Note: the PDK is modified. The flow below ran on IHP SG13G2 with a modified .lib file, in which the cells' delays, pin capacitances and power were randomly rescaled. The results are therefore not those of the original IHP SG13G2. The other PDK files (.lef, .gds, wire RC) are unchanged.

--- config.mk ---
export PLATFORM = ihp-sg13g2
export DESIGN_NAME = sar_adc_seq
export DESIGN_NICKNAME = d
export VERILOG_FILES = /design/src/rtl/sar_adc_seq.sv
export SDC_FILE = /design/constraint.sdc
export NUM_CORES = 1
export LEC_CHECK = 0
export CORE_MARGIN = 20
export CORE_UTILIZATION = 58
export CTS_CLUSTER_DIAMETER = 30
export DETAILED_ROUTE_END_ITERATION = 7
export DONT_BUFFER_PORTS = 1
export LIB_FILES = /design/modified/sg13g2_stdcell_typ_1p20V_25C.lib
export PLACE_DENSITY = 0.88
export RECOVER_POWER = 25
export SYNTH_ARGS = -nofsm -noshare
export SYNTH_HDL_FRONTEND = slang
export SYNTH_SLANG_ARGS = --single-unit
--- constraint.sdc ---
create_clock -name clk -period 1 [get_ports clk]
set_input_delay 0.2 -clock clk [delete_from_list [all_inputs] [get_ports clk]]
set_output_delay 0.2 -clock clk [all_outputs]
set_load 0.1 [all_outputs]
--- src/rtl/sar_adc_seq.sv ---
// Successive-approximation sequencer: scans an enabled channel mask and drives the
// comparator mux, sample/hold and DAC code, publishing one result per channel.
module sar_adc_seq #(
  parameter int unsigned NCH = 8,
  parameter int unsigned DW  = 10,
  parameter int unsigned SW  = 4,
  localparam int unsigned CW = (NCH > 1) ? $clog2(NCH) : 1
) (
  input  logic          clk,
  input  logic          srstz,
  input  logic          start,
  input  logic          abort,
  input  logic          cont,
  input  logic [NCH-1:0] ch_en,
  input  logic [SW-1:0]  settle_cyc,
  input  logic [SW-1:0]  bit_cyc,
  input  logic          comp_o,
  output logic [DW-1:0]  dac0,
  output logic [NCH-1:0] cmp_sel,
  output logic          ad_rst,
  output logic          ad_hold,
  output logic          busy,
  output logic          res_vld,
  output logic [CW-1:0]  res_ch,
  output logic [DW-1:0]  res_dat,
  output logic          done
);

  localparam int unsigned BW = (DW > 1) ? $clog2(DW) : 1;

  typedef enum logic [2:0] {
    S_IDLE, S_SEL, S_HOLD, S_CONV, S_STORE, S_NEXT
  } state_t;

  state_t         state_q, state_d;
  logic [SW-1:0]  cnt_q, cnt_d;
  logic [CW-1:0]  cur_q, cur_d;
  logic [NCH-1:0] mask_q, mask_d;
  logic [DW-1:0]  code_q, code_d;
  logic [BW-1:0]  bit_q, bit_d;
  logic [DW-1:0]  res_dat_q, res_dat_d;
  logic [CW-1:0]  res_ch_q, res_ch_d;
  logic           sync1_q, sync2_q;

  logic [NCH-1:0] sel_oh;
  logic [DW-1:0]  trial;
  logic [DW-1:0]  decided;
  logic [SW-1:0]  bit_time;

  function automatic logic [CW-1:0] lowest(input logic [NCH-1:0] m);
    logic found;
    lowest = '0;
    found  = 1'b0;
    for (int unsigned i = 0; i < NCH; i++) begin
      if (m[i] && !found) begin
        lowest = CW'(i);
        found  = 1'b1;
      end
    end
  endfunction

  assign sel_oh   = NCH'(1) << cur_q;
  assign trial    = code_q | (DW'(1) << bit_q);
  assign decided  = sync2_q ? trial : code_q;
  assign bit_time = (bit_cyc < SW'(2)) ? SW'(2) : bit_cyc;
  assign res_dat  = res_dat_q;
  assign res_ch   = res_ch_q;

  always_ff @(posedge clk) begin
    if (!srstz) begin
      state_q   <= S_IDLE;
      cnt_q     <= '0;
      cur_q     <= '0;
      mask_q    <= '0;
      code_q    <= '0;
      bit_q     <= '0;
      res_dat_q <= '0;
      res_ch_q  <= '0;
      sync1_q   <= 1'b0;
      sync2_q   <= 1'b0;
    end else begin
      state_q   <= state_d;
      cnt_q     <= cnt_d;
      cur_q     <= cur_d;
      mask_q    <= mask_d;
      code_q    <= code_d;
      bit_q     <= bit_d;
      res_dat_q <= res_dat_d;
      res_ch_q  <= res_ch_d;
      sync1_q   <= comp_o;
      sync2_q   <= sync1_q;
    end
  end

  always_comb begin
    state_d   = state_q;
    cnt_d     = cnt_q;
    cur_d     = cur_q;
    mask_d    = mask_q;
    code_d    = code_q;
    bit_d     = bit_q;
    res_dat_d = res_dat_q;
    res_ch_d  = res_ch_q;
    dac0      = '0;
    cmp_sel   = '0;
    ad_rst    = 1'b0;
    ad_hold   = 1'b0;
    busy      = 1'b1;
    res_vld   = 1'b0;
    done      = 1'b0;

    unique case (state_q)
      S_IDLE: begin
        busy   = 1'b0;
        ad_rst = 1'b1;
        if (start && |ch_en) begin
          mask_d  = ch_en;
          cur_d   = lowest(ch_en);
          cnt_d   = '0;
          state_d = S_SEL;
        end
      end
      S_SEL: begin
        cmp_sel = sel_oh;
        if (cnt_q == settle_cyc) begin
          cnt_d   = '0;
          state_d = S_HOLD;
        end else begin
          cnt_d = cnt_q + 1'b1;
        end
      end
      S_HOLD: begin
        cmp_sel = sel_oh;
        ad_hold = 1'b1;
        if (cnt_q == SW'(1)) begin
          cnt_d   = '0;
          code_d  = '0;
          bit_d   = BW'(DW - 1);
          state_d = S_CONV;
        end else begin
          cnt_d = cnt_q + 1'b1;
        end
      end
      S_CONV: begin
        cmp_sel = sel_oh;
        ad_hold = 1'b1;
        dac0    = trial;
        if (cnt_q == bit_time) begin
          cnt_d  = '0;
          code_d = decided;
          if (bit_q == '0) begin
            res_dat_d = decided;
            res_ch_d  = cur_q;
            state_d   = S_STORE;
          end else begin
            bit_d = bit_q - 1'b1;
          end
        end else begin
          cnt_d = cnt_q + 1'b1;
        end
      end
      S_STORE: begin
        res_vld = 1'b1;
        // Retire the finished channel so NEXT only sees higher-numbered ones.
        mask_d  = mask_q & ~sel_oh;
        state_d = S_NEXT;
      end
      S_NEXT: begin
        cnt_d = '0;
        if (|mask_q) begin
          cur_d   = lowest(mask_q);
          state_d = S_SEL;
        end else if (cont) begin
          mask_d = ch_en;
          if (|ch_en) begin
            cur_d   = lowest(ch_en);
            state_d = S_SEL;
          end else begin
            state_d = S_IDLE;
          end
        end else begin
          done    = 1'b1;
          state_d = S_IDLE;
        end
      end
      default: state_d = S_IDLE;
    endcase

    if (abort) begin
      state_d   = S_IDLE;
      cnt_d     = '0;
      cur_d     = cur_q;
      mask_d    = mask_q;
      res_dat_d = res_dat_q;
      res_ch_d  = res_ch_q;
      res_vld   = 1'b0;
      done      = 1'b0;
    end
  end

endmodule

--- ihp-sg13g2_excerpts/config.mk ---
# Excerpt of ihp-sg13g2/config.mk
# The design's config.mk overrides what is set with ?=.
export DONT_USE_CELLS += \
sg13g2_lgcp_1 \
sg13g2_sighold \
sg13g2_slgcp_1 \
sg13g2_dfrbp_2
export MIN_ROUTING_LAYER    ?= Metal2
export MAX_ROUTING_LAYER    ?= Metal5
--- ihp-sg13g2_excerpts/tech.lef ---
# Excerpt of ihp-sg13g2/lef/sg13g2_tech.lef
LAYER Metal2
  TYPE ROUTING ;
  DIRECTION VERTICAL ;
  PITCH 0.48 ;
  WIDTH 0.20 ;
END Metal2
LAYER Metal3
  TYPE ROUTING ;
  DIRECTION HORIZONTAL ;
  PITCH 0.42 ;
  WIDTH 0.20 ;
END Metal3
LAYER Metal4
  TYPE ROUTING ;
  DIRECTION VERTICAL ;
  PITCH 0.48 ;
  WIDTH 0.20 ;
END Metal4
LAYER Metal5
  TYPE ROUTING ;
  DIRECTION HORIZONTAL ;
  PITCH 0.42 ;
  WIDTH 0.20 ;
END Metal5
# Excerpt of ihp-sg13g2/lef/sg13g2_stdcell.lef
SITE CoreSite
  CLASS CORE ;
  SIZE 0.48 BY 3.78 ;
END CoreSite
--- ihp-sg13g2_excerpts/setRC.tcl ---
# Excerpt of ihp-sg13g2/setRC.tcl
# Resistance in kohm and capacitance in pF, per um of wire. Final timing uses extracted values instead.
set_layer_rc -layer Metal2 -resistance 2.53519E-03 -capacitance 1.69121E-04
set_layer_rc -layer Metal3 -resistance 1.54329E-03 -capacitance 1.82832E-04
set_layer_rc -layer Metal4 -resistance 6.31424E-04 -capacitance 1.66454E-04
set_layer_rc -layer Metal5 -resistance 6.84051E-04 -capacitance 8.57431E-05
set_wire_rc -signal -resistance 2.07259E-03 -capacitance 1.73072E-04
set_wire_rc -clock -resistance 2.48603E-03 -capacitance 1.44812E-04
--- ihp-sg13g2_excerpts/modified/cells.lib ---
/* modified .lib: these are not the original PDK's values */
/* Excerpt of the modified library that the flow read. Cells: for some kinds of gate, the type with
   the most total area after synthesis of the first run. Some cells of the worst setup path after
   synthesis of the first run are included. Some of that path's arcs have their delay table, with
   only the index points near the path's slews and loads. The other tables are samples, cut to their
   first index points. Other cells, attributes and tables are omitted. */
/* /design/modified/sg13g2_stdcell_typ_1p20V_25C.lib (modified) */
library (sg13g2_stdcell_typ_1p20V_25C) {
  delay_model : table_lookup;
  capacitive_load_unit (1,pf);
  leakage_power_unit : "1pW";
  time_unit : "1ns";
  voltage_unit : "1V";
  input_threshold_pct_fall : 50;
  input_threshold_pct_rise : 50;
  nom_voltage : 1.2;
  output_threshold_pct_fall : 50;
  output_threshold_pct_rise : 50;
  slew_lower_threshold_pct_fall : 20;
  slew_lower_threshold_pct_rise : 20;
  slew_upper_threshold_pct_fall : 80;
  slew_upper_threshold_pct_rise : 80;
  power_lut_template (POWER_7x7ds1) {
    variable_1 : input_transition_time;
    variable_2 : total_output_net_capacitance;
  }
  lu_table_template (TIMING_DELAY_7x7ds1) {
    variable_1 : input_net_transition;
    variable_2 : total_output_net_capacitance;
  }
  power_lut_template (passive_POWER_7x1ds1) {
    variable_1 : input_transition_time;
  }
  cell (sg13g2_a21oi_1) {
    area : 9.072;
    cell_leakage_power : 77.8444;
    pin (Y) {
      direction : "output";
      function : "!((A1*A2)+B1)";
      max_capacitance : 0.3;
      timing () {
        related_pin : "A1";
        timing_sense : negative_unate;
        timing_type : combinational;
        cell_rise (TIMING_DELAY_7x7ds1) {
          index_1 ("0.0186, 0.0966");
          index_2 ("0.001, 0.0234");
          values ( \
            "0.0337753, 0.128666", \
            "0.0523064, 0.152037" \
          );
        }
      }
      internal_power () {
        related_pin : "B1";
        rise_power (POWER_7x7ds1) {
          index_1 ("0.0186, 0.0966, 0.174");
          index_2 ("0.001, 0.0234");
          values ( \
            "0.00308669, 0.00370255", \
            "0.00300488, 0.00336001", \
            "0.00321684, 0.00325465" \
          );
        }
      }
    }
    pin (A1) {
      direction : "input";
      capacitance : 0.00325503;
      rise_capacitance : 0.00322479;
      fall_capacitance : 0.00328527;
    }
    pin (A2) {
      direction : "input";
      capacitance : 0.00329345;
      rise_capacitance : 0.00334349;
      fall_capacitance : 0.00324341;
    }
    pin (B1) {
      direction : "input";
      capacitance : 0.00310855;
      rise_capacitance : 0.0031847;
      fall_capacitance : 0.00303241;
    }
  }
  cell (sg13g2_and2_1) {
    area : 9.072;
    cell_leakage_power : 123.849;
    pin (X) {
      direction : "output";
      function : "(A*B)";
      max_capacitance : 0.3;
      timing () {
        related_pin : "A";
        timing_sense : positive_unate;
        timing_type : combinational;
        cell_rise (TIMING_DELAY_7x7ds1) {
          index_1 ("0.0186, 0.0966");
          index_2 ("0.001, 0.0234, 0.039");
          values ( \
            "0.0351377, 0.0715935, 0.0947561", \
            "0.0521982, 0.0891699, 0.112292" \
          );
        }
      }
    }
    pin (A) {
      direction : "input";
      capacitance : 0.0031782;
      rise_capacitance : 0.00318046;
      fall_capacitance : 0.00317593;
    }
    pin (B) {
      direction : "input";
      capacitance : 0.00317015;
      rise_capacitance : 0.00323687;
      fall_capacitance : 0.00310343;
    }
  }
  cell (sg13g2_buf_4) {
    area : 14.5152;
    cell_leakage_power : 165.303;
    pin (X) {
      direction : "output";
      function : "A";
      max_capacitance : 1.2;
      timing () {
        related_pin : "A";
        timing_sense : positive_unate;
        timing_type : combinational;
        cell_fall (TIMING_DELAY_7x7ds1) {
          index_1 ("0.0186, 0.0966");
          index_2 ("0.001, 0.0936, 0.156");
          values ( \
            "0.0586979, 0.119047, 0.152335", \
            "0.0938544, 0.155152, 0.188587" \
          );
        }
      }
    }
    pin (A) {
      direction : "input";
      capacitance : 0.00522003;
      rise_capacitance : 0.00544147;
      fall_capacitance : 0.00499861;
    }
  }
  cell (sg13g2_dfrbpq_1) {
    area : 48.9888;
    cell_leakage_power : 260.363;
    pin (Q) {
      direction : "output";
      function : "IQ";
      max_capacitance : 0.3;
      timing () {
        related_pin : "CLK";
        timing_sense : non_unate;
        timing_type : rising_edge;
        cell_fall (TIMING_DELAY_7x7ds1) {
          index_1 ("0.0186, 0.0966");
          index_2 ("0.001, 0.0234");
          values ( \
            "0.0941138, 0.127562", \
            "0.117055, 0.15058" \
          );
        }
      }
    }
    pin (CLK) {
      direction : "input";
      capacitance : 0.00393295;
      rise_capacitance : 0.00421648;
      fall_capacitance : 0.00360216;
      internal_power () {
        rise_power (passive_POWER_7x1ds1) {
          index_1 ("0.0186, 0.0966, 0.174");
          values ( \
            "0.0151341, 0.0146049, 0.0146411" \
          );
        }
      }
    }
    pin (D) {
      direction : "input";
      capacitance : 0.00201586;
      rise_capacitance : 0.00200153;
      fall_capacitance : 0.0020302;
    }
    pin (RESET_B) {
      direction : "input";
      capacitance : 0.00722306;
      rise_capacitance : 0.00723716;
      fall_capacitance : 0.0072113;
    }
    ff (IQ,IQN) {
      clear : "RESET_B'";
      clocked_on : "CLK";
      next_state : "D";
    }
  }
  cell (sg13g2_inv_1) {
    area : 5.4432;
    cell_leakage_power : 43.4722;
    pin (Y) {
      direction : "output";
      function : "!(A)";
      max_capacitance : 0.3;
      timing () {
        related_pin : "A";
        timing_sense : negative_unate;
        timing_type : combinational;
        cell_fall (TIMING_DELAY_7x7ds1) {
          index_1 ("0.3294, 0.6408, 1.263");
          index_2 ("0.0648, 0.108, 0.18");
          values ( \
            "0.232702, 0.308928, 0.42335", \
            "0.315795, 0.410881, 0.543843", \
            "0.437237, 0.566346, 0.735499" \
          );
        }
      }
    }
    pin (A) {
      direction : "input";
      capacitance : 0.0029248;
      rise_capacitance : 0.00297758;
      fall_capacitance : 0.00287202;
    }
  }
  cell (sg13g2_mux2_1) {
    area : 18.144;
    cell_leakage_power : 142.877;
    pin (X) {
      direction : "output";
      function : "(!S*A0)+(S*A1)";
      max_capacitance : 0.3;
      timing () {
        related_pin : "A0";
        timing_sense : positive_unate;
        timing_type : combinational;
        cell_rise (TIMING_DELAY_7x7ds1) {
          index_1 ("0.0186, 0.0966");
          index_2 ("0.001, 0.0234");
          values ( \
            "0.0513233, 0.0972002", \
            "0.0743939, 0.120487" \
          );
        }
      }
    }
    pin (A0) {
      direction : "input";
      capacitance : 0.00389277;
      rise_capacitance : 0.00395221;
      fall_capacitance : 0.00383331;
    }
    pin (A1) {
      direction : "input";
      capacitance : 0.00403845;
      rise_capacitance : 0.00409766;
      fall_capacitance : 0.00397925;
    }
    pin (S) {
      direction : "input";
      capacitance : 0.00707043;
      rise_capacitance : 0.00713523;
      fall_capacitance : 0.00700564;
    }
  }
  cell (sg13g2_nand2_1) {
    area : 7.2576;
    cell_leakage_power : 60.9342;
    pin (Y) {
      direction : "output";
      function : "!(A*B)";
      max_capacitance : 0.3;
      timing () {
        related_pin : "A";
        timing_sense : negative_unate;
        timing_type : combinational;
        cell_rise (TIMING_DELAY_7x7ds1) {
          index_1 ("0.0186, 0.0966, 0.174");
          index_2 ("0.001, 0.0234");
          values ( \
            "0.0120405, 0.046036", \
            "0.023164, 0.0686419", \
            "0.028715, 0.0865532" \
          );
        }
      }
    }
    pin (A) {
      direction : "input";
      capacitance : 0.00294365;
      rise_capacitance : 0.00298619;
      fall_capacitance : 0.0029011;
    }
    pin (B) {
      direction : "input";
      capacitance : 0.00303768;
      rise_capacitance : 0.00315795;
      fall_capacitance : 0.0029174;
    }
  }
  cell (sg13g2_nor2_1) {
    area : 7.2576;
    cell_leakage_power : 43.9495;
    pin (Y) {
      direction : "output";
      function : "!(A+B)";
      max_capacitance : 0.3;
      internal_power () {
        related_pin : "B";
        rise_power (POWER_7x7ds1) {
          index_1 ("0.0186, 0.0966, 0.174");
          index_2 ("0.001, 0.0234, 0.039");
          values ( \
            "0.00240467, 0.00285444, 0.00285714", \
            "0.00231487, 0.00258177, 0.00262", \
            "0.00248076, 0.00255796, 0.00257845" \
          );
        }
      }
    }
    pin (A) {
      direction : "input";
      capacitance : 0.00398329;
      rise_capacitance : 0.00394596;
      fall_capacitance : 0.00402063;
    }
    pin (B) {
      direction : "input";
      capacitance : 0.00382397;
      rise_capacitance : 0.00392053;
      fall_capacitance : 0.0037274;
    }
  }
  cell (sg13g2_nor3_1) {
    area : 9.072;
    pin (Y) {
      direction : "output";
      function : "!(A+B+C)";
      max_capacitance : 0.3;
      timing () {
        related_pin : "B";
        timing_sense : negative_unate;
        timing_type : combinational;
        cell_rise (TIMING_DELAY_7x7ds1) {
          index_1 ("0.0186, 0.0966, 0.174");
          index_2 ("0.108, 0.18");
          values ( \
            "0.565286, 0.917414", \
            "0.582361, 0.93445", \
            "0.597358, 0.949866" \
          );
        }
      }
    }
    pin (A) {
      direction : "input";
      capacitance : 0.00394438;
      rise_capacitance : 0.00389087;
      fall_capacitance : 0.00399788;
    }
    pin (B) {
      direction : "input";
      capacitance : 0.00395916;
      rise_capacitance : 0.00394657;
      fall_capacitance : 0.00397176;
    }
    pin (C) {
      direction : "input";
      capacitance : 0.00379738;
      rise_capacitance : 0.0038988;
      fall_capacitance : 0.00369596;
    }
  }
  cell (sg13g2_o21ai_1) {
    area : 9.072;
    cell_leakage_power : 65.8528;
    pin (Y) {
      direction : "output";
      function : "!((A1+A2)*B1)";
      max_capacitance : 0.3;
      timing () {
        related_pin : "A1";
        timing_sense : negative_unate;
        timing_type : combinational;
        cell_rise (TIMING_DELAY_7x7ds1) {
          index_1 ("0.0186, 0.0966, 0.174");
          index_2 ("0.001, 0.0234");
          values ( \
            "0.051468, 0.172193", \
            "0.0734182, 0.197145", \
            "0.0876907, 0.218499" \
          );
        }
      }
    }
    pin (A1) {
      direction : "input";
      capacitance : 0.00492246;
      rise_capacitance : 0.0050577;
      fall_capacitance : 0.00478722;
    }
    pin (A2) {
      direction : "input";
      capacitance : 0.00487728;
      rise_capacitance : 0.00515021;
      fall_capacitance : 0.00460434;
    }
    pin (B1) {
      direction : "input";
      capacitance : 0.00468606;
      rise_capacitance : 0.00481745;
      fall_capacitance : 0.00455467;
    }
  }
  cell (sg13g2_or2_1) {
    area : 9.072;
    cell_leakage_power : 101.108;
    pin (X) {
      direction : "output";
      function : "(A+B)";
      max_capacitance : 0.3;
      timing () {
        related_pin : "A";
        timing_sense : positive_unate;
        timing_type : combinational;
        cell_rise (TIMING_DELAY_7x7ds1) {
          index_1 ("0.0186, 0.0966");
          index_2 ("0.001, 0.0234, 0.039");
          values ( \
            "0.040584, 0.0880855, 0.119357", \
            "0.0673419, 0.11522, 0.14653" \
          );
        }
      }
    }
    pin (A) {
      direction : "input";
      capacitance : 0.00320937;
      rise_capacitance : 0.00319709;
      fall_capacitance : 0.00322165;
    }
    pin (B) {
      direction : "input";
      capacitance : 0.00298626;
      rise_capacitance : 0.00305365;
      fall_capacitance : 0.00291885;
    }
  }
  cell (sg13g2_tiehi) {
    area : 7.2576;
    cell_leakage_power : 37.1623;
    pin (L_HI) {
      direction : "output";
      function : "1";
    }
  }
  cell (sg13g2_xor2_1) {
    area : 14.5152;
    cell_leakage_power : 164.487;
    pin (X) {
      direction : "output";
      function : "(A^B)";
      max_capacitance : 0.3;
      timing () {
        related_pin : "A";
        timing_sense : non_unate;
        timing_type : combinational;
        cell_rise (TIMING_DELAY_7x7ds1) {
          index_1 ("0.0186, 0.0966");
          index_2 ("0.001, 0.0234");
          values ( \
            "0.04933, 0.16016", \
            "0.0733653, 0.187964" \
          );
        }
      }
    }
    pin (A) {
      direction : "input";
      capacitance : 0.00540055;
      rise_capacitance : 0.00546483;
      fall_capacitance : 0.00533627;
    }
    pin (B) {
      direction : "input";
      capacitance : 0.00482747;
      rise_capacitance : 0.00490376;
      fall_capacitance : 0.00475118;
    }
  }
}
The following results are with the modified .lib, not the original.
The excerpt's cells in the synthesized netlist of the first run
{"lib_cell": "dfrbpq_1", "count": 47, "area_um2": 2302.5}
{"lib_cell": "a21oi_1", "count": 56, "area_um2": 508.0}
{"lib_cell": "nor2_1", "count": 39, "area_um2": 283.0}
{"lib_cell": "o21ai_1", "count": 26, "area_um2": 235.9}
{"lib_cell": "and2_1", "count": 23, "area_um2": 208.7}
{"lib_cell": "nand2_1", "count": 26, "area_um2": 188.7}
{"lib_cell": "nor3_1", "count": 15, "area_um2": 136.1}
{"lib_cell": "inv_1", "count": 22, "area_um2": 119.8}
{"lib_cell": "mux2_1", "count": 6, "area_um2": 108.9}
{"lib_cell": "or2_1", "count": 11, "area_um2": 99.8}
{"lib_cell": "buf_4", "count": 4, "area_um2": 58.1}
{"lib_cell": "xor2_1", "count": 4, "area_um2": 58.1}
{"lib_cell": "tiehi", "count": 1, "area_um2": 7.3}
{"lib_cell": "types not in the excerpt (20)", "count": 117, "area_um2": 1211.8}
{"lib_cell": "total", "count": 397, "area_um2": 5526.4}

Cell delays on the worst setup path before layout of the first run
No wires, ideal clock.
{"block": "synth_launch", "kind": "flip-flop to output port", "launch_clock_arrival_ns": 0.0000}
{"lib_cell": "dfrbpq_1", "arc": "CLK to Q", "edges": "rise to fall", "in_slew_ns": 0.0000, "load_cap_pF": 0.0108, "arc_delay_ns": 0.1033}
{"lib_cell": "buf_4", "arc": "A to X", "edges": "fall to fall", "in_slew_ns": 0.0260, "load_cap_pF": 0.0358, "arc_delay_ns": 0.0848}
{"lib_cell": "nor3_1", "arc": "B to Y", "edges": "fall to rise", "in_slew_ns": 0.0394, "load_cap_pF": 0.1172, "arc_delay_ns": 0.6150}
{"lib_cell": "inv_1", "arc": "A to Y", "edges": "rise to fall", "in_slew_ns": 0.8143, "load_cap_pF": 0.1000, "arc_delay_ns": 0.4349}
{"block": "synth_path_end", "t_arrival_ns": 1.2380, "t_required_ns": 0.8000, "setup_slack_ns": -0.4380}

The following results are with the modified .lib, not the original.
==> results of run 1 <==
[cells by family (layout without fill, tap and decap cells)]
family / count (synthesis) / count (layout) / synth area share [%]
muxes: 6 / 6 / 1.97
xor gates and xnor gates: 5 / 5 / 1.31
and+or+nand+nor: 202 / 202 / 32.5
DFF: 47 / 47 / 41.7
AOI/OAI and AO/OA: 99 / 99 / 17.4
buffers and inverters: 37 / 111 / 5.06
other: 1 / 47 / 0.131
[sequential cells by signal (all words and copies together) (netlist names)]
signal,flops
cur_q,3
cnt_q,4
state_q,3
res_ch,3
bit_q,4
sync2_q,1
mask_q,8
res_dat,10
sync1_q,1
code_q,10
[stage by stage]
stage	total power [mW]	hold slack [ns]	std cells	setup TNS (ns)	setup WS, ns
final	5.00	0.0259	517	-0.0874	-0.0276
after CTS	4.98	0.00311	505	-0.102	-0.0247
after floorplan	3.92	0.146	443	-0.0429	-0.0429
after detailed placement	3.99	0.153	480	-0.00345	-0.00345
after global placement	3.98	0.153	480	0	0.0332
after global routing	5.12	0.00685	517	-1.23	-0.0712
[worst max-delay path, cell delays in order (launching register included)]
cell and delay (ns):
dfrbpq_1 0.14, nor4_2 0.11, buf_1 0.13, and2_1 0.05, a21oi_1 0.08, o21ai_1 0.28
a21o_1 0.12, a21oi_1 0.05
[power by group through the flow]
| stage | clock network [mW] | logic (mW) | registers [mW] |
|---|---|---|---|
| CTS | 0.987 | 0.434 | 3.55 |
| finish | 0.956 | 0.487 | 3.56 |
| global route | 1.04 | 0.517 | 3.56 |
| floorplan | 0 | 0.322 | 3.60 |
| global placement | 0 | 0.379 | 3.60 |
| detailed placement | 0 | 0.388 | 3.60 |
[final timing paths]
| path | from | endpoint | slack, ns | depth (start not counted) |
|---|---|---|---|---|
| min | srstz | code_q[6] | 0.03 | 2 |
| max reg2reg | mask_q[1] | cur_q[0] | -0.03 | 7 |
| min reg2reg | sync1_q | sync2_q | 0.16 | 1 |
| max | mask_q[1] | cur_q[0] | -0.03 | 7 |
[cell type report]
cell class	instances	area [um2]	share of cell area (%)
flip-flops and latches	47	2310	32.6
repair buffers	79	1050	14.9
clock buffers	10	140	1.97
inverters	22	125	1.77
multi-input cells	312	3120	44.0
tie cells	47	341	4.82
[synth_stat cells, types with 2 or more instances]
master    instances  area share [%]
a21o_1            3            0.69
a21oi_1          56             9.2
a21oi_2           2            0.53
a221oi_1          5             1.3
a22oi_1           7             1.4
and2_1           23             3.8
and4_1            2            0.53
buf_1             7            0.92
buf_2             3            0.49
buf_4             4             1.1
dfrbpq_1         47              42
inv_1            22             2.2
mux2_1            6             2.0
nand2_1          26             3.4
nand2b_1         10             1.6
nand3_1          19             3.1
nand4_1          10             2.0
nor2_1           39             5.1
nor2b_1          30             4.9
nor3_1           15             2.5
nor4_1            7             1.4
o21ai_1          26             4.3
or2_1            11             1.8
or3_1             3            0.69
or4_1             3            0.79
xor2_1            4             1.1
[per-layer routing]
layer / wire (um) / vias up / GRT usage [%]
Metal2: 6750 / 1485 / 22.6
Metal3: 5320 / 191 / 13.2
Metal1: - / 1608 / -
Metal4: 1110 / 0 / 0.0490
Metal5: 0 / - / 0
[what timing repair did]
action / in CTS / in global routing
hold buffers: 2 / 1
pin swaps: 8 / 10
endpoints found under the setup margin: 22 / 50
gates resized for setup: 30 / 21
hold endpoints to repair: 1 / 3
setup buffers: 13 / 11
==> out/qor.txt, run 1 <==
Die H = 138 um
FP Rows = 25
Final worst setup slack = -0.0276 ns
YS warnings = 1
Post-Syn Area = 0.00553 mm2
Synthesized instance count = 397
Flop pwr share = 71.2%
Final instance area = 0.00708 mm2
Critical path type = flop to flop
CTS tree = done
Startpoint types = flop
Filler instances = 385
Final worst-path cycle share = 103%
RSZ-0062 raised after global routing = true
Final setup viols = 11
Failing checks = negative setup slack
Final min period = 1.03 ns
Worst-path clk slew = 0.05 ns
Final net count = 540
Worst EP required = 1.17 ns
Hold Crit Class = primary input to flop
HPWL after DPL = 9.18 mm
P_leak = 111 nW
N_diodes = 0
Worst-margin pin slew = 0.321 ns
Tapcells = 0
Via total after detailed routing = 3284
Drt total wl = 13.2 mm
Ys flop type = dfrbpq_1
Setup Skew = 0.00806 ns
Routed Antenna Nets = 0
Max-cap violations = 0
CTS H-tree depth = 3
Achievable Freq = 973 MHz
Boundary Pins = 58
Placeable Area = 0.00921 mm2
Clk pwr share = 19.1%
Share of cells above drive strength 1 = 18.2%
Vias in the first global route = 3044
Grt ovf = 0
DR pass1 iterations = 5
Max IR drop VDD = 7.72 mV
Crit path DAT = 1.19 ns
Total CTS buffers = 9
Clock Tree Root = buf_4
Worst-path fanout max = 6
Initial drt markers = 448
Maximum clock path buffer count = 2
Fin util = 76.9%
Commonest non-fill, non-tap cell in the layout = a21oi_1
Clock insertion delay at the later pin of the skew report = 0.24 ns
GR Util All Layers = 8.67%
Max-slew violations = 0
Area growth syn-to-layout = 28.2%
Die width = 138 um
Cell internal pwr = 4.16 mW
Wire per inst = 25.5 um
Most frequent cells in the layout = 51 x a21oi_1, 47 x tiehi, 44 x dfrbpq_1, 40 x buf_1
Initial antenna violation count = 0
Netlist cell types = 33
Slew headroom = 87.2%
Synthesis-stage register bit count = 47
Die area = 0.0189 mm2
Drc violations = 0
First-pass GRT wire length = 19.0 mm
NetSw = 838 uW
Seq/Total Area, Yosys = 41.7%
Status = finished with violations
Pwr/cell area = 706 mW/mm2
Final Hold Vio Count = 0
Mean Syn Cell Area = 13.9 um2
I/O Buffers = 0
Placed cell area = 0.00647 mm2
Switching Share = 16.7%
Logic pwr share = 9.7%
Final GP Congestion = 0.552
Max-fanout violation count = 0
Largest net degree at the start of global routing = 13
CP endpoint kind = flop
Initial core utilization = 60.0%
Clock sink count = 47
DR vias/cell = 6.35
(Power assumes the default switching activity.)
==> inputs of run 2 (changes only) <==
- SETUP_SLACK_MARGIN: unset -> 0.15
- clock period: 1 -> 1.1 ns (I/O delays scaled with it)
The following results are with the modified .lib, not the original.
==> out/qor.txt, run 2 (same netlist as run 1, synthesis figures left out) <==
R2r startpoint = state_q[1]
Post-cts hold buffer count = 0 (-2)
Area growth syn-to-layout = 26.1%
DR vias/cell = 6.39 (+0.52%)
RSZ-0062 raised after global routing = true
Commonest non-fill, non-tap cell in the layout = a21oi_1
Pwr/cell area = 658 mW/mm2 (-6.8%)
Routed Antenna Nets = 0 (unchanged)
Grt ovf = 0 (unchanged)
Worst-margin pin slew = 0.275 ns (-0.0455 ns)
Crit path DAT = 0.85 ns (-0.34 ns)
Die H = 138 um (unchanged)
I/O Buffers = 0 (unchanged)
Placed insts = 473 (-1.5%)
CP Launch Point = state_q[1]
Max-fanout violation count = 0 (unchanged)
HPWL after DPL = 9.13 mm (-0.58%)
Max-cap violations = 0 (unchanged)
Drc violations = 0 (unchanged)
Worst-path clk slew = 0.05 ns (about the same)
FP Rows = 25 (unchanged)
Status = finished, final reports clean
Largest net degree at the start of global routing = 13 (unchanged)
Placeable Area = 0.00921 mm2 (unchanged)
Critical path type = flop to primary output
CTS tree = done
Slew headroom = 89.0% (+1.8 points)
Worst-path fanout max = 4 (-2)
R2r setup slk = 0.11 ns (+0.14 ns)
Final setup viols = 0 (-11)
Final min period = 1.07 ns
Hold Crit Class = primary input to flop
Setup Skew = 0.0105 ns (+0.00244 ns)
Final GP Congestion = 0.544 (-1.3%)
Die width = 138 um (unchanged)
Critical Path End = busy
Maximum clock path buffer count = 2 (unchanged)
Final Hold Vio Count = 0 (unchanged)
Setup total negative slack = 0 ns (+0.0874 ns)
Clock Tree Root = buf_4
Vias in the first global route = 3142 (+3.2%)
Boundary Pins = 58 (unchanged)
P_leak = 117 nW (+5.2%)
Final worst setup slack = 0.0293 ns (+0.0569 ns)
Final net count = 532 (-1.5%)
First-pass GRT wire length = 19.6 mm (+3.0%)
Drt total wl = 12.7 mm (-3.3%)
Wire per inst = 24.8 um (-2.7%)
Die area = 0.0189 mm2 (unchanged)
Share of cells above drive strength 1 = 18.9% (+0.69 points)
Final instance area = 0.00697 mm2 (-1.6%)
Placed cell area = 0.00636 mm2 (-1.8%)
Most frequent cells in the layout = 49 x a21oi_1, 47 x tiehi, 42 x dfrbpq_1, 36 x buf_1, 26 x o21ai_1
CP endpoint kind = primary output
Final worst-path cycle share = 97.3%
Tapcells = 0 (unchanged)
N_diodes = 0 (unchanged)
Initial core utilization = 60.0% (unchanged)
Initial antenna violation count = 0 (unchanged)
Total CTS buffers = 9 (unchanged)
Worst r2r path cells = 10 (+3)
Max IR drop VDD = 11.7 mV (+52%)
Crit Reg-Reg Endpoint = mask_q[0]
Max-slew violations = 0 (unchanged)
CTS H-tree depth = 3 (unchanged)
Filler instances = 376 (-2.3%)
Hold Slack = 0.0321 ns (+0.00624 ns)
Startpoint types = flop
Achievable Freq = 934 MHz
Final non-filler cell total = 514 (-0.58%)
Clock sink count = 47 (unchanged)
Worst EP required = 0.88 ns (-0.29 ns)
Clock insertion delay at the later pin of the skew report = 0.24 ns (about the same)
DR pass1 iterations = 4 (-1)
GR Util All Layers = 8.94% (+0.26 points)
Pre-CTS setup slack = 0.0733 ns (+0.0767 ns)
Initial drt markers = 366 (-18%)
Via total after detailed routing = 3282 (-0.061%)
Power Total = 4.59 mW (-8.3%)
Fin util = 75.7% (-1.2 points)
==> run 2: cell types whose count changed in the layout (fill, tap and decap cells not counted), moves of 3 or more <==
cell and change:
inv_1 +4, buf_2 +8, buf_1 -4, buf_4 -6, dlygate4sd3_1 -3, buf_8 -3
==> run 2: how the worst min path moves through the flow <==
| stage | depth (start not counted) | endpoint | slack (ns) | from |
|---|---|---|---|---|
| after floorplan | 1 | sync2_q | 0.15 | sync1_q |
| final | 1 | sync1_q | 0.03 | srstz |
| after global placement | 1 | sync2_q | 0.15 | sync1_q |
| after detailed placement | 1 | sync2_q | 0.16 | sync1_q |
| after global routing | 1 | sync1_q | 0.008 | comp_o |
| after CTS | 1 | sync1_q | 0.02 | comp_o |
==> run 2: what timing repair did <==
item	4_1_cts	5_1_grt
setup buffers	15	11
gates cloned	0	0
endpoints found under the setup margin	32	58
gates resized for setup	38	21
pin swaps	20	15
==> run 2: cell type report <==
class | instances | area (um2) | area share [%]
Multi-Input combinational cell | 312 | 3140 | 45.0
Sequential cell | 47 | 2310 | 33.2
Timing Repair Buffer | 71 | 889 | 12.8
Tie cell | 47 | 341 | 4.89
Clock buffer | 10 | 140 | 2.00
Inverter | 22 | 127 | 1.82
Clock inverter | 5 | 27.2 | 0.390
==> run 2: critical path, stage by stage (launching register included) <==
cell and delay [ns]:
dfrbpq_2 0.13, buf_8 0.07, buf_1 0.08, buf_2 0.08, nor3_2 0.11, inv_2 0.04, buf_8 0.10
==> run 2: report_power, final <==
| part | internal, mW | total (mW) | switching [mW] |
|---|---|---|---|
| Clock | 0.416 | 0.915 | 0.499 |
| Sequential | 3.21 | 3.23 | 0.0295 |
| Combinational | 0.178 | 0.438 | 0.260 |
==> run 2: layer usage <==
layer	global-route usage (%)	wire (um)
Metal2	24.3	6620
Metal3	12.5	5150
Metal4	0.466	977
Metal5	0	0
==> inputs of run 3 (changes only) <==
- CELL_PAD_IN_SITES_DETAIL_PLACEMENT: unset -> 1
- CELL_PAD_IN_SITES_GLOBAL_PLACEMENT: unset -> 2
- CORE_UTILIZATION: 58 -> 39
- PLACE_DENSITY: 0.88 -> 0.93
- SLEW_MARGIN: unset -> 0
The following results are with the modified .lib, not the original.
==> out/qor.txt, run 3 (same netlist as run 1, synthesis figures left out) <==
Final setup viols = 0 (unchanged)
Via total after detailed routing = 3140 (-4.3%)
Hold Crit Class = primary input to flop
DR pass1 iterations = 4 (unchanged)
R2r setup slk = 0.11 ns (about the same)
Max-cap violations = 0 (unchanged)
Wire length on Metal4 = 349 um (-64%)
Fin util = 52.8% (-23 points)
Die area = 0.0253 mm2 (+34%)
CTS tree = done
Tapcells = 0 (unchanged)
Clock Tree Root = buf_4
RSZ-0062 raised after global routing = true
Initial antenna violation count = 0 (unchanged)
Final net count = 537 (+0.94%)
Drt total wl = 13.9 mm (+9.1%)
I/O Buffers = 0 (unchanged)
Routed Antenna Nets = 0 (unchanged)
Max-slew violations = 0 (unchanged)
Startpoint types = flop
Setup total negative slack = 0 ns (unchanged)
Final Hold Vio Count = 0 (unchanged)
Max IR drop VDD = 8.27 mV (-29%)
Die width = 159 um (+16%)
Worst-path fanout max = 4 (unchanged)
Final min period = 1.06 ns (-0.0103 ns)
Status = finished, final reports clean
Die H = 159 um (+16%)
Slowest cell on the critical path = nor2b_2
Hold Slack = 0.0295 ns (-0.00269 ns)
Placeable Area = 0.0134 mm2 (+46%)
Critical path type = flop to primary output
DR vias/cell = 6.05 (-5.2%)
Placed cell area = 0.00638 mm2 (+0.46%)
P_leak = 240 nW (+110%)
Vias in the first global route = 3267 (+4.0%)
Final worst-path cycle share = 96.4% (-0.93 points)
Clock insertion delay at the later pin of the skew report = 0.24 ns (about the same)
GR Util All Layers = 7.34% (-1.6 points)
Commonest non-fill, non-tap cell in the layout = a21oi_1
CP endpoint kind = primary output
Setup Skew = 0.00837 ns (-0.00214 ns)
HPWL after DPL = 10.2 mm (+12%)
Grt ovf = 0 (unchanged)
CTS H-tree depth = 3 (unchanged)
Final GP Congestion = 0.523 (-3.9%)
Maximum clock path buffer count = 2 (unchanged)
Initial core utilization = 41.1% (-19 points)
Drc violations = 0 (unchanged)
Max incr delay on CP = 0.20 ns (+0.07 ns)
Pwr/cell area = 649 mW/mm2 (-1.3%)
Total CTS buffers = 9 (unchanged)
Area growth syn-to-layout = 28.5%
Post-cts hold buffer count = 0 (unchanged)
Max-fanout violation count = 0 (unchanged)
Achievable Freq = 943 MHz (+0.97%)
Wire per inst = 26.8 um (+8.1%)
Metal3 WL post-DR = 5.76 mm (+12%)
Wl on Metal2 = 7.80 mm (+18%)
Worst-path clk slew = 0.05 ns (about the same)
Initial drt markers = 138 (-62%)
Worst EP required = 0.88 ns (about the same)
Clock sink count = 47 (unchanged)
FP Rows = 30 (+20%)
Crit path DAT = 0.84 ns (about the same)
First-pass GRT wire length = 21.8 mm (+11%)
Share of cells above drive strength 1 = 20.0% (+1.2 points)
Final instance area = 0.00710 mm2 (+1.9%)
Largest net degree at the start of global routing = 13 (unchanged)
Most frequent cells in the layout = 54 x a21oi_1, 47 x tiehi, 38 x dfrbpq_1, 37 x buf_1, 26 x o21ai_1
N_diodes = 0 (unchanged)
Boundary Pins = 58 (unchanged)
Slew headroom = 89.0% (about the same)
Worst-margin pin slew = 0.276 ns (+0.000770 ns)
CP Cell Sequence = buf_8, nor2_2, or3_2, nor2b_2
==> run 3: cell count changes in the layout (fill, tap and decap cells not counted), moves of 2 or more <==
cell,before,now
a21oi_1,49,54
a21oi_2,9,4
buf_16,0,2
dfrbpq_1,42,38
dfrbpq_2,5,9
nand2_1,22,20
nand2_2,4,6
==> run 3: path summary, 6_finish.rpt <==
| path | from | to | cells past startpoint |
|---|---|---|---|
| setup / recovery | state_q[1] | cmp_sel[5] | 4 |
| hold / removal | srstz | sync1_q | 1 |
| hold reg to reg | sync1_q | sync2_q | 1 |
| setup reg to reg | state_q[2] | bit_q[3] | 12 |
==> run 3: per-layer routing <==
metal / GRT usage [%] / vias to the layer above / share of wire, %
Metal1: - / 1606 / -
Metal2: 19.4 / 1482 / 56
Metal3: 10.8 / 52 / 41
Metal4: 0.107 / 0 / 2.5
Metal5: 0 / - / 0
==> run 3: worst max-delay path: cells and delay by family, from the launching register on <==
family / cells / cell delay (ns)
and+or+nand+nor: 3 / 0.40
buffers and inverters: 1 / 0.07
DFF: 1 / 0.13
==> run 3: timing repair <==
item | CTS | global route
hold endpoints to repair | 0 | 0
gates resized for setup | 36 | 30
setup endpoints to repair | 38 | 66
setup buffers | 24 | 6
pin swaps | 22 | 16
==> run 3: per-stage QoR <==
step,std cells,total power [mW],worst slack [ns]
after floorplan,443,3.58,0.0454
after global placement,474,3.64,0.0953
after detailed placement,474,3.65,0.0449
after CTS,513,4.58,0.0292
after global routing,519,4.73,-0.0192
final,519,4.61,0.0395
==> run 3: final cells by class <==
type,instances,area [um2]
inverter,22,127
fill,941,6340
timing repair buffer,76,1030
multi-input combinational,312,3120
clock inverter,5,27.2
tie,47,341
sequential,47,2320
clock buffer,10,140
==> run 3: power breakdown <==
group          switching, mW  internal [mW]  total, mW
Clock                  0.499          0.416      0.915
Combinational          0.266          0.194      0.459
Sequential            0.0298           3.21       3.24
